## src/rtl/keypad_scanner.sv

```systemverilog
// -----------------------------------------------------------------------------
// keypad_scanner
//
// Scans a 4x4 matrix keypad by driving one column low at a time. The row lines
// are sampled once per column step and combined into a four-column "frame".
// Frames with exactly one closed contact are debounced: DEBOUNCE identical
// frames accept a key, and DEBOUNCE empty frames release it. Each accepted key
// is handed to a consumer through a valid/ack holding register. If a new key
// arrives while an earlier one is still unconsumed, it is dropped and a sticky
// overrun flag is raised.
//
// Parameters
//   SCAN_DIV  clk cycles per column step (2..65535); also the row settling time
//   DEBOUNCE  identical frames needed to accept a press or a release (1..15)
//
// Ports
//   clk        clock; all state changes on its rising edge
//   res        asynchronous active-low reset
//   row[3:0]   keypad rows, active-low, asynchronous to clk
//   col[3:0]   column drive, active-low, one-cold
//   key_code   accepted key, 4*row_index + col_index
//   key_valid  key_code holds a key the consumer has not yet taken
//   key_ack    consumer takes key_code (ignored while key_valid is low)
//   overrun    sticky: an accepted key was dropped; cleared by an accepted ack
// -----------------------------------------------------------------------------
module keypad_scanner #(
    parameter int SCAN_DIV = 1000,
    parameter int DEBOUNCE = 4
) (
    input  logic       clk,
    input  logic       res,
    input  logic [3:0] row,
    output logic [3:0] col,
    output logic [3:0] key_code,
    output logic       key_valid,
    input  logic       key_ack,
    output logic       overrun
);

    localparam logic [15:0] DIV_LAST = 16'(SCAN_DIV - 1);
    localparam logic [3:0]  DEB      = 4'(DEBOUNCE);

    typedef enum logic [1:0] {
        S_IDLE    = 2'd0,
        S_CAND    = 2'd1,
        S_PRESSED = 2'd2
    } state_t;

    // Number of low bits in a row sample, saturated at 2 ("more than one").
    function automatic logic [1:0] low_count(input logic [3:0] r);
        logic [2:0] n;
        n = 3'd0;
        for (int k = 0; k < 4; k++) begin
            n = n + {2'b00, ~r[k]};
        end
        return (n > 3'd1) ? 2'd2 : n[1:0];
    endfunction

    // Index of the lowest-numbered low row bit; only meaningful when exactly
    // one bit is low.
    function automatic logic [1:0] low_row(input logic [3:0] r);
        logic [1:0] i;
        i = 2'd0;
        for (int k = 3; k >= 0; k--) begin
            if (!r[k]) begin
                i = 2'(k);
            end
        end
        return i;
    endfunction

    // Saturating add of two 0/1/many counts.
    function automatic logic [1:0] sat_add(input logic [1:0] a, input logic [1:0] b);
        logic [2:0] s;
        s = {1'b0, a} + {1'b0, b};
        return (s > 3'd1) ? 2'd2 : s[1:0];
    endfunction

    logic [3:0]  row_p0;
    logic [3:0]  row_p1;
    logic [15:0] presc;
    logic        tick;
    logic [1:0]  idx;

    logic [1:0]  frame_low;
    logic [3:0]  frame_code;

    logic [1:0]  smp_low;
    logic [1:0]  tot_low;
    logic [3:0]  hit_code;
    logic        frame_close;
    logic        frame_key;
    logic        frame_none;
    logic        accept;

    state_t      state;
    logic [3:0]  cand;
    logic [3:0]  cnt;
    logic [3:0]  rel_cnt;

    // ---- stage p0/p1: row synchronizer (released level is all-ones) ----
    always_ff @(posedge clk or negedge res) begin
        if (!res) begin
            row_p0 <= 4'hF;
            row_p1 <= 4'hF;
        end else begin
            row_p0 <= row;
            row_p1 <= row_p0;
        end
    end

    // ---- column step timing: prescaler, column index and column drive ----
    assign tick = (presc == DIV_LAST);

    always_ff @(posedge clk or negedge res) begin
        if (!res) begin
            presc <= 16'd0;
            idx   <= 2'd0;
            col   <= 4'b1110;
        end else begin
            if (tick) begin
                presc <= 16'd0;
                idx   <= idx + 2'd1;
                // Rotating the one-cold pattern keeps col == ~(1 << idx).
                col   <= {col[2:0], col[3]};
            end else begin
                presc <= presc + 16'd1;
            end
        end
    end

    // ---- frame assembly: the sample on a tick belongs to the column being
    // driven before the index advances ----
    always_comb begin
        smp_low     = low_count(row_p1);
        tot_low     = sat_add(frame_low, smp_low);
        hit_code    = (smp_low == 2'd1) ? {low_row(row_p1), idx} : frame_code;
        frame_close = tick && (idx == 2'd3);
        frame_key   = frame_close && (tot_low == 2'd1);
        frame_none  = frame_close && (tot_low != 2'd1);
    end

    always_ff @(posedge clk or negedge res) begin
        if (!res) begin
            frame_low  <= 2'd0;
            frame_code <= 4'd0;
        end else if (tick) begin
            if (idx == 2'd3) begin
                frame_low  <= 2'd0;
                frame_code <= 4'd0;
            end else begin
                frame_low  <= tot_low;
                frame_code <= hit_code;
            end
        end
    end

    // Acceptance is decided in the frame-close cycle so that the FSM and the
    // holding register update on the same edge.
    always_comb begin
        accept = 1'b0;
        if (frame_key) begin
            if (state == S_IDLE) begin
                accept = (DEB == 4'd1);
            end else if (state == S_CAND) begin
                accept = (hit_code == cand) && ((cnt + 4'd1) == DEB);
            end
        end
    end

    // ---- debounce FSM and key holding register ----
    always_ff @(posedge clk or negedge res) begin
        if (!res) begin
            state     <= S_IDLE;
            cand      <= 4'd0;
            cnt       <= 4'd0;
            rel_cnt   <= 4'd0;
            key_code  <= 4'd0;
            key_valid <= 1'b0;
            overrun   <= 1'b0;
        end else begin
            unique case (state)
                S_IDLE: begin
                    if (frame_key) begin
                        cand    <= hit_code;
                        cnt     <= 4'd1;
                        rel_cnt <= 4'd0;
                        state   <= accept ? S_PRESSED : S_CAND;
                    end
                end
                S_CAND: begin
                    if (frame_key) begin
                        if (accept) begin
                            state   <= S_PRESSED;
                            cnt     <= 4'd0;
                            rel_cnt <= 4'd0;
                        end else if (hit_code == cand) begin
                            cnt <= cnt + 4'd1;
                        end else begin
                            cand <= hit_code;
                            cnt  <= 4'd1;
                        end
                    end else if (frame_none) begin
                        state <= S_IDLE;
                        cnt   <= 4'd0;
                    end
                end
                S_PRESSED: begin
                    // Any key frame restarts the release count; there is no
                    // auto-repeat, so nothing is accepted from this state.
                    if (frame_key) begin
                        rel_cnt <= 4'd0;
                    end else if (frame_none) begin
                        if ((rel_cnt + 4'd1) == DEB) begin
                            state   <= S_IDLE;
                            rel_cnt <= 4'd0;
                        end else begin
                            rel_cnt <= rel_cnt + 4'd1;
                        end
                    end
                end
                default: begin
                    state <= S_IDLE;
                end
            endcase

            if (accept) begin
                if (!key_valid || key_ack) begin
                    key_code  <= hit_code;
                    key_valid <= 1'b1;
                end
                // A simultaneous ack frees the register, so nothing is lost.
                if (key_valid && key_ack) begin
                    overrun <= 1'b0;
                end else if (key_valid) begin
                    overrun <= 1'b1;
                end
            end else if (key_valid && key_ack) begin
                key_valid <= 1'b0;
                overrun   <= 1'b0;
            end
        end
    end

endmodule

```

## config.mk

```make
export PLATFORM = ihp-sg13g2
export DESIGN_NAME = keypad_scanner
export DESIGN_NICKNAME = d
export VERILOG_FILES = /design/src/rtl/keypad_scanner.sv
export SDC_FILE = /design/constraint.sdc
export NUM_CORES = 1
export LEC_CHECK = 0
export BUFFER_PORTS_ARGS = -buffer_cell sg13g2_buf_2
export CELL_PAD_IN_SITES_DETAIL_PLACEMENT = 0
export CELL_PAD_IN_SITES_GLOBAL_PLACEMENT = 1
export CORE_MARGIN = 20
export CORE_UTILIZATION = 51
export CTS_BUF_LIST = sg13g2_buf_8
export DETAILED_ROUTE_END_ITERATION = 16
export PLACE_DENSITY_LB_ADDON = 0.1
export SLEW_MARGIN = 20
export SYNTH_ARGS = -nofsm -noshare
export SYNTH_HDL_FRONTEND = slang
export SYNTH_SLANG_ARGS = --single-unit
```

## constraint.sdc

```tcl
create_clock -name clk -period 2.6 [get_ports clk]
set_input_delay 0 -clock clk [delete_from_list [all_inputs] [get_ports clk]]
set_output_delay 0 -clock clk [all_outputs]
set_load 0.02 [all_outputs]
```

======== Word level (Yosys, flattened, before mapping) ========
Cells that the tools add are included.
operators by class
  muxes and demuxes ....................... 46
  div/mod/pow operators ................... 0
  shift-type cells ........................ 0
  bitwise gates (word level) .............. 4
  $add $sub $neg .......................... 8
  equal/unequal tests ..................... 22
  reductions and logical operators ........ 19
  order comparisons ....................... 2
  multipliers ............................. 0
operator list
  cell                                                    count
  2-to-1 mux 4 bit                                        17
  2-to-1 mux 2 bit                                        15
  adder 16 x 1 -> 16 bit (second input constant)          1
  == test 16 x 10 -> 1 bit (second input constant)        1
  2-to-1 mux 16 bit                                       1
  inequality test 2 bit (second input constant)           8
  one-hot mux 4 bit (2 select lines)                      2
  one-hot mux 4 bit (3 select lines)                      1
  AND reduction 5 bit                                     2
  2-to-1 mux 1 bit                                        9
  inequality test 3 bit (second input constant)           3
  adder 4 x 1 -> 4 bit (second input constant)            2
  == test 4 x 3 -> 1 bit (second input constant)          2
  == test 2 x 1 -> 1 bit (second input constant)          3
  > comparator 3 x 1 -> 1 bit (second input constant)     2
  one-hot mux 2 bit (3 select lines)                      1
  AND reduction 2 bit                                     3
  AND reduction 6 bit                                     1
  nonzero test 2 bit                                      3
  logical AND 1 bit                                       5
  == test 2 bit (second input constant)                   2
  == test 4 bit                                           1
  inequality test 2 x 1 -> 1 bit (second input constant)  2
  inverter 1 bit                                          4
  10 further kinds                                        10
storage, ports and cells
  ROM bits ................................ 0
  memories ................................ 0
  latch bits .............................. 0
  input port bits ......................... 7
  RAM bits ................................ 0
  output and inout port bits .............. 10
  register bits after elaboration ......... 56
  logic and storage cells ................. 115

======== Logic depth before layout (Yosys ltp) ========
Gate-level depths: netlist of run 1.
  word-level depth ........................ 16
  gate-level depth with buffers ........... 9
  mapped depth without buffers ............ 7

======== Worst setup path before layout of run 1 ========
Ideal clock, no wire load.
  kind .................................... reg-to-reg
  from .................................... reg row_p1[0]
  to ...................................... reg key_code[0]
  clock period less this slack ............ 1555 ps
  setup time .............................. 119 ps
  path slack .............................. 1045 ps
  buffers on the path ..................... 2
  stages on the path, launching flop included .. 10
  arrival time ............................ 1436 ps
  required time ........................... 2481 ps
  cell sequence ........................... dfrbpq_1 -> buf_16 -> xnor2_1 -> nor2b_2 -> or4_1 -> a221oi_1 -> and4_1 -> buf_8 -> nand3_1 -> mux2_1
between the ends
  word-level cells in the longest chain between the ends .. 14
  elaborated cells between the ends (all ways) .. 20
  classes of those cells .................. add/sub (4); order compare (2); eq/ne (3); mux (7); bitwise (1); reduce/logical (3)
RTL lines
  what                                                           RTL line  text
  start, declared                                                80        logic [3:0] row_p1;
  start signal, assigned                                         108       row_p1 <= row_p0;
  branches (longest 14 deep; another with adder 2 x 1 -> 3 bit)  --
  end signal, assigned                                           229       key_code <= hit_code;
  end, declared                                                  34        output logic [3:0] key_code,
Parallel ways; which one is timed is not known.
A chain may end at the register's enable or synchronous reset.

======== Worst setup path after layout of run 1 ========
  from .................................... reg row_p1[1]
  to ...................................... reg key_code[2]
Same word-level chain as after synthesis.

==> flow_summary.json, run 1 <==
{
  "status": "finished clean",
  "route.metal3.wl_um": 3750,
  "hold_viol_final": 0,
  "viasPerCell": 6.09,
  "yosysTopAreaCell": "dfrbpq_1",
  "fin_ws_ns": 0.709,
  "synth.most_common_cell": "dfrbpq_1",
  "drv_fanout": 0,
  "end_kind": "flop",
  "ys_seq_elements": 56,
  "crit_buf_inv": 1,
  "critical_path_arrival_ns": 1.95,
  "worstPathRequired_ns": 2.66,
  "grt_pass1_vias": 2242,
  "grt_use_total_pct": 5.86,
  "clk_pin_slew_ns": 0.03,
  "path_cells": "buf_1 -> xnor2_1 -> nor2b_2 -> or4_1 -> a221oi_1 -> and4_1 -> nand3_1 -> mux2_1",
  "path_delay_family": "simple AND/OR/NAND/NOR gates",
  "place_ws_ns": 0.732,
  "nFillCells": 544,
  "antenna_left": 0,
  "fmax_ghz": 0.529,
  "portBuffers": 16,
  "syn-instance-count": 324,
  "vdd_drop_max_uv": 3360,
  "tightest_slew_ns": 0.357,
  "drv_slew": 0,
  "rsz0062_at_grt": "no",
  "clock_path_buffers": 2,
  "synth_area_per_cell_um2": 16.3,
  "fp.dieH_um": 142,
  "setup_viol": 0,
  "fp.dieW_um": 142,
  "gr-total-overflow": 0,
  "yosys.cell_types.count": 32,
  "first_pass_iters": 4,
  "cts_buffers": 9,
  "power.density_nw_per_um2": 294,
  "fin_nets": 372,
  "wirelength_um": 8040,
  "h-tree-depth": 3,
  "max_cap_violations": 0,
  "synth_nets": 331,
  "final_core_util_pct": 57.5,
  "cts.sinks": 56,
  "place_congestion": 0.488,
  "die-area_um2": 20100,
  "cellLeakagePower_nw": 291,
  "cts_tree": "built",
  "grt_pass1_wl_um": 13400,
  "drtIter0Drc": 78,
  "synth_top_area_share_pct": 51.9,
  "min_period_ns": 1.89,
  "cts_resized": 0,
  "wl_metal4_um": 97,
  "coreArea_um2": 9950,
  "start_util_pct": 53.1,
  "syn_area_um2": 5280,
  "grt_max_degree": 9,
  "drive_gt1_share_pct": 8.26,
  "yosys_warnings": 1,
  "start_kind": "flop",
  "boundaryPins": 17,
  "fin_area_um2": 5730,
  "synth_ff_type": "dfrbpq_1",
  "areaGrowthSynthToFinish_pct": 8.42,
  "synth_common_cells": "dfrbpq_1, nand2_1, o21ai_1",
  "min_period_over_period_pct": 72.7,
  "vias": 2212,
  "relSlewSlack_pct": 85.8,
  "skew_ns": 0.00382,
  "setup_tns_ns": 0,
  "synth_area_leaders": "dfrbpq_1, o21ai_1, nand2_1, nor2_1, inv_1",
  "wl_per_cell_um": 22.2,
  "drt-metal2-wl_um": 4190,
  "hold_path.class": "input port to async pin",
  "fp-row-count": 26,
  "antenna_found_initial": 0,
  "crit_type": "flop to flop",
  "critPathSlowestCell": "and4_1",
  "cts_post_setup_buffers_inserted": 0,
  "slowest_delay_ns": 0.28,
  "final_cells": 363,
  "hpwl_um": 6140,
  "worstSkewPairLatency_ns": 0.17,
  "yosysSeqAreaShare_pct": 51.9,
  "n_tap_cell": 0,
  "insertedDiodeCount": 0,
  "cp_max_fo": 8,
  "drcViolationCount": 0,
  "place_area_um2": 5430,
  "ctsRootBufferMaster": "buf_8",
  "place_inst": 349
}
kinds of logic (layout without fill, tap and decap cells):
logic type             Yosys count  in the layout  share of synthesized area, %
AO/OA/AOI/OAI                   54             54                          10.0
AND/OR/NAND/NOR                145            145                          24.3
multiplexers                     8              8                          2.75
buffers and inverters           42             81                          5.81
flip-flops                      56             56                          51.9
XOR/XNOR                        19             19                          5.22
layout make-up:
class | instances | area [µm²] | share of cell area [%]
multi-input combinational | 226 | 2230 | 39.0
inverter | 32 | 174 | 3.04
clock buffer | 9 | 212 | 3.71
timing repair buffer | 40 | 365 | 6.37
sequential | 56 | 2740 | 47.9
routing by layer:
| layer | part of all wire (%) | track usage (%) |
|---|---|---|
| Metal2 | 52 | 14.6 |
| Metal5 | 0 | 0 |
| Metal4 | 1.2 | 0 |
| Metal3 | 47 | 9.46 |
cell usage in the layout, fill, tap and decap left out:
cell           netlist  final
nor3_2               2      2
inv_1               32     32
nand2b_1             9      9
dlygate4sd3_1        0      5
nor4_2               1      1
buf_8                1      9
a221oi_1             4      4
buf_2                3     16
dfrbpq_1            56     56
a21oi_2              1      1
nor2_1              28     28
or3_1                3      3
o21ai_1             34     34
nand4_1              3      3
xnor2_1             11     11
nor2b_1              6      6
and2_1               5      5
a21o_1               2      2
nor3_1              12     12
and4_1               4      4
a22oi_1              2      2
nor4_1               7      7
or2_1                5      5
a21oi_1             11     11
xor2_1               8      8
nand2_1             40     40
and3_1               1      1
nand3_1             17     17
nor2b_2              1      1
mux2_1               8      8
buf_1                5     19
or4_1                1      1
report_power, final:
part | internal, W | switching (W)
Clock | 0.000255 | 0.000197
Combinational | 0.0000251 | 0.0000390
Sequential | 0.00116 | 0.00000324
Total | 0.00144 | 0.000239
sequential cells by signal (all words and copies together), names as in the netlist, 2 cells and up:
signal	count
cand	4
cnt	4
col	4
frame_code	4
frame_low	2
idx	2
key_code	4
presc	16
rel_cnt	4
row_p0	4
row_p1	4
state	2
what timing repair did:
| action | in CTS | in global routing |
|---|---|---|
| hold buffers | 5 | 0 |
| endpoints found under the hold margin | 5 | 0 |
| setup endpoints to repair | 0 | 0 |
worst paths after layout:
kind                       startpoint          end  slack (ns)  depth (start not counted)
min reg2reg                 row_p0[3]    row_p1[3]        0.19                          0
max in group asynchronous         res       idx[1]        1.85                          4
max reg2reg                 row_p1[1]  key_code[2]        0.71                          8
min in group clk            row_p0[3]    row_p1[3]        0.19                          0
max                         row_p1[1]  key_code[2]        0.71                          8
min                               res     presc[4]        0.02                          1
per-stage QoR:
step | hold slack [ns] | total power, W
4_1_cts | 0.0163 | 0.00170
5_1_grt | 0.00958 | 0.00173
3_3_place_gp | 0.108 | 0.00123
2_1_floorplan | 0.0508 | 0.00121
3_5_place_dp | 0.109 | 0.00124
6_report | 0.0220 | 0.00168
No activity file was read; power rests on OpenSTA's default activity.
==> inputs of run 2 (changes only) <==
- CORE_UTILIZATION: 51 -> 50
- clock period: 2.6 -> 1.8 ns (I/O delays scaled with it)
==> run 2 against run 1 <==
Net effect:
- clock skew up 0.00086 ns
- final area up 2.3%
- via count up 3.0%
- worst hold slack better by 0.022 ns
- critical path depth up 1
- final cell count up 4.4%
- global-route usage up 0.058 points
- clock-buffer cell count unchanged
- combinational power up 58%
- critical path type unchanged
- register-to-register slack worse by 0.55 ns
- critical endpoint unchanged
- power up 45%
- highest routed layer unchanged
- utilization up 0.78 points
==> flow_summary.json, run 2 (synthesis results as in run 1) <==
{
  "status": "finished clean",
  "drcViolationCount": 0,
  "fp.dieH_um": 143,
  "fp-row-count": 26,
  "power.density_nw_per_um2": 417,
  "clock_path_buffers": 2,
  "report.power.total_w": 0.00244,
  "end_kind": "flop",
  "max_cap_violations": 0,
  "pwr-share-clk_pct": 27.0,
  "grt_use_total_pct": 5.92,
  "multiInputGateArea_um2": 2230,
  "fin_nets": 388,
  "worstPathRequired_ns": 1.86,
  "fin_area_um2": 5860,
  "grt_pass1_wl_um": 13500,
  "cp_max_fo": 8,
  "grt_pass1_vias": 2243,
  "grt_max_degree": 9,
  "crit_type": "flop to flop",
  "die-area_um2": 20400,
  "regArea_um2": 2740,
  "reg2reg_depth": 9,
  "vdd_drop_max_uv": 9070,
  "drv_fanout": 0,
  "areaGrowthSynthToFinish_pct": 10.9,
  "drtIter0Drc": 114,
  "pwr-share-seq_pct": 68.9,
  "ctsRootBufferMaster": "buf_8",
  "wirelength_um": 8390,
  "setup_tns_ns": 0,
  "antenna_left": 0,
  "tightest_slew_ns": 0.320,
  "cts_tree": "built",
  "crit_start": "row_p1[2]",
  "drv_slew": 0,
  "min_period_ns": 1.64,
  "min_period_over_period_pct": 91.0,
  "internal_power_w": 0.00209,
  "critical_path_arrival_ns": 1.70,
  "p_switching_w": 0.000355,
  "wl_per_cell_um": 22.1,
  "regMostFlops": "presc",
  "fmax_ghz": 0.610,
  "relSlewSlack_pct": 87.2,
  "start_kind": "flop",
  "portBuffers": 16,
  "cellLeakagePower_nw": 287,
  "setup_viol": 0,
  "place_area_um2": 5500,
  "nFillCells": 556,
  "hold_path.class": "input port to async pin",
  "start_util_pct": 52.6,
  "cts.sinks": 56,
  "gr-total-overflow": 0,
  "p_sw_share_pct": 14.5,
  "r2r_start": "row_p1[2]",
  "hpwl_um": 6310,
  "viasPerCell": 6.01,
  "insertedDiodeCount": 0,
  "clk_pin_slew_ns": 0.03,
  "n_tap_cell": 0,
  "drive_gt1_share_pct": 8.71,
  "place_congestion": 0.495,
  "vias": 2278,
  "coreArea_um2": 10000,
  "skew_ns": 0.00468,
  "h-tree-depth": 3,
  "boundaryPins": 17,
  "worstSkewPairLatency_ns": 0.18,
  "fp.dieW_um": 143,
  "antenna_found_initial": 0,
  "cts_buffers": 9,
  "largest_register_ffs": 16,
  "final_cell_mix": "dfrbpq_1, nand2_1, o21ai_1",
  "mostFrequentLayoutCell": "dfrbpq_1",
  "power_frac_comb_pct": 4.1,
  "hold_viol_final": 0,
  "first_pass_iters": 4
}
## run 2: what timing repair did
action	4_1_cts	5_1_grt
resized for setup	0	0
endpoints found under the setup margin	0	7
hold buffers	5	0
setup buffers	0	7
endpoints found under the hold margin	5	0
## run 2: worst paths after layout
kind / to / slack, ns
worst max-delay path: key_code[2] / 0.16
worst min-delay path: presc[10] / 0.04
worst max register to register: key_code[2] / 0.16
worst min register to register: row_p1[2] / 0.19
max in group asynchronous: key_code[1] / 1.19
min in group clk: row_p1[2] / 0.19
## run 2: cell type report
type                       count  area share, %
timing repair buffer          56           8.49
sequential                    56           46.8
inverter                      32           2.97
multi-input combinational    226           38.1
clock buffer                   9           3.62
## run 2: per-stage QoR
| stage | instances | util, % | setup slack [ns] | hold slack (ns) |
|---|---|---|---|---|
| after floorplan | 324 | - | 0.245 | 0.0508 |
| after global placement | 358 | 54.7 | 0.107 | 0.107 |
| after detailed placement | 358 | 54.7 | 0.111 | 0.109 |
| after CTS | 372 | 57.6 | 0.0901 | 0.0370 |
| after global routing | 379 | 58.3 | -0.000453 | 0.0425 |
| final | 379 | 58.3 | 0.161 | 0.0440 |
## run 2: critical path, cell delays in order (launching register included)
cell	delay, ns
dfrbpq_1	0.25
buf_1	0.15
buf_1	0.13
o21ai_1	0.08
a221oi_1	0.31
a221oi_1	0.17
and4_1	0.13
nand3_1	0.05
buf_4	0.10
mux2_1	0.15
## run 2: power by group through the flow
| stage | clock network (W) | logic, W | registers [W] |
|---|---|---|---|
| after floorplan | 0 | 0.0000531 | 0.00170 |
| after global placement | 0 | 0.0000875 | 0.00170 |
| after detailed placement | 0 | 0.0000878 | 0.00170 |
| after CTS | 0.000681 | 0.0000947 | 0.00168 |
| after global routing | 0.000722 | 0.000112 | 0.00168 |
| final | 0.000660 | 0.000101 | 0.00168 |
## run 2: routing by layer
metal   wire (µm)  GRT usage, %  vias up
Metal1          -             -     1241
Metal3       3840          9.52       31
Metal4        132             0        0
Metal2       4420          14.8     1006
Metal5          0             0        -
==> inputs of run 3 (changes only) <==
--- a/config.mk
+++ b/config.mk
@@ -15,3 +15,3 @@
 export PLACE_DENSITY_LB_ADDON = 0.1
-export SLEW_MARGIN = 20
+export SLEW_MARGIN = 0
 export SYNTH_ARGS = -nofsm -noshare
==> constraint.sdc (replaced) <==
create_clock -name clk -period 1.8 [get_ports clk]
set_input_delay 0.27 -clock clk [delete_from_list [all_inputs] [get_ports clk]]
set_output_delay 0.27 -clock clk [all_outputs]
set_load 0.02 [all_outputs]
==> run 3 against run 2 <==
Net effect:
- register-to-register slack about the same
- routed wire length decreased by 1.3%
- clock-buffer cell count unchanged
- largest cell class unchanged
- clock skew about the same
- non-clock buffer count decreased by 8
- via count decreased by 2.1%
- final area decreased by 1.9%
- maximum frequency unchanged
- combinational power decreased by 8%
==> flow_summary.json, run 3 (synthesis results as in run 1) <==
{
  "antenna_left": 0,
  "first_pass_iters": 4,
  "max_cap_violations": 0,
  "fin_nets": 380,
  "fp.dieH_um": 143,
  "drtIter0Drc": 98,
  "wirelength_um": 8280,
  "clk_pin_slew_ns": 0.03,
  "fin_ws_ns": 0.161,
  "clock_path_buffers": 2,
  "end_kind": "flop",
  "vias": 2230,
  "wl_per_cell_um": 22.3,
  "die-area_um2": 20400,
  "cts_hold_buf": 0,
  "setup_tns_ns": 0,
  "hpwl_um": 6450,
  "hold_viol_final": 0,
  "fp.dieW_um": 143,
  "setup_viol": 0,
  "ctsRootBufferMaster": "buf_8",
  "drive_gt1_share_pct": 8.89,
  "final_core_util_pct": 57.2,
  "critical_path_arrival_ns": 1.69,
  "grt_max_degree": 9,
  "drv_slew": 0,
  "portBuffers": 16,
  "grt_pass1_vias": 2272,
  "drv_fanout": 0,
  "h-tree-depth": 3,
  "insertedDiodeCount": 0,
  "gr-total-overflow": 0,
  "worstSkewPairLatency_ns": 0.18,
  "cp_max_fo": 5,
  "place_congestion": 0.495,
  "place_ws_ns": 0.129,
  "relSlewSlack_pct": 88.5,
  "coreArea_um2": 10000,
  "fp-row-count": 26,
  "viasPerCell": 6.01,
  "power.density_nw_per_um2": 423,
  "drcViolationCount": 0,
  "areaGrowthSynthToFinish_pct": 8.86,
  "final_cells": 371,
  "mostFrequentLayoutCell": "dfrbpq_1",
  "largest_register_ffs": 16,
  "grt_use_total_pct": 5.91,
  "antenna_found_initial": 0,
  "min_period_ns": 1.64,
  "whs_ns": 0.192,
  "boundaryPins": 17,
  "final_cell_mix": "dfrbpq_1, nand2_1, o21ai_1",
  "grt_pass1_wl_um": 13500,
  "tightest_slew_ns": 0.289,
  "start_util_pct": 52.6,
  "regMostFlops": "presc",
  "crit_type": "flop to flop",
  "min_period_over_period_pct": 91.0,
  "worstPathRequired_ns": 1.85,
  "rsz0062_at_grt": "no",
  "cts_buffers": 9,
  "status": "finished clean",
  "nFillCells": 558,
  "n_tap_cell": 0,
  "skew_ns": 0.00502,
  "hold_path.class": "flop to flop",
  "fmax_ghz": 0.610,
  "start_kind": "flop",
  "cellLeakagePower_nw": 292,
  "cts.sinks": 56,
  "vdd_drop_max_uv": 5540,
  "place_inst": 358,
  "cts_tree": "built"
}
## run 3: per-layer routing
layer | wire, µm | part of all wire (%) | vias to the layer above | GRT usage (%)
Metal1 | - | - | 1231 | -
Metal2 | 4350 | 52 | 971 | 14.6
Metal3 | 3780 | 46 | 28 | 9.59
Metal4 | 160 | 1.9 | 0 | 0
Metal5 | 0 | 0 | - | 0
## run 3: layout make-up
class                      instances  area (µm²)  share of cell area, %
timing repair buffer              48         388                   6.75
inverter                          32         174                   3.03
multi-input combinational        226        2230                   38.8
sequential                        56        2740                   47.7
clock buffer                       9         212                   3.69
## run 3: path summary, 6_finish.rpt
check | startpoint | endpoint | slack, ns | depth (start not counted)
min reg2reg | row_p0[1] | row_p1[1] | 0.19 | 0
min in group asynchronous | res | presc[12] | 0.32 | 1
max reg2reg | presc[11] | rel_cnt[3] | 0.16 | 7
max in group asynchronous | res | row_p1[3] | 0.97 | 3
min | row_p0[1] | row_p1[1] | 0.19 | 0
max | presc[11] | rel_cnt[3] | 0.16 | 7
## run 3: where the power goes
| group | switching (W) | internal, W | total, W |
|---|---|---|---|
| Clock | 0.000289 | 0.000368 | 0.000658 |
| Combinational | 0.0000570 | 0.0000358 | 0.0000928 |
| Sequential | 0.00000569 | 0.00168 | 0.00168 |
| Total | 0.000352 | 0.00208 | 0.00243 |
## run 3: timing repair
| action | in CTS | in global routing |
|---|---|---|
| gates resized for setup | 0 | 0 |
| setup buffers | 0 | 4 |
| setup endpoints to repair | 0 | 5 |
## run 3: per-stage QoR
step           power [W]  cell area, µm²
2_1_floorplan    0.00175            5280
3_3_place_gp     0.00179            5500
3_5_place_dp     0.00179            5500
4_1_cts          0.00245            5710
5_1_grt          0.00250            5750
6_report         0.00243            5750
## run 3: critical path, stage by stage (launching register included)
cell	delay, ns
dfrbpq_1	0.22
nor4_1	0.19
and4_1	0.24
nand3_1	0.24
nor4_2	0.23
buf_1	0.13
nor2b_1	0.17
o21ai_1	0.10
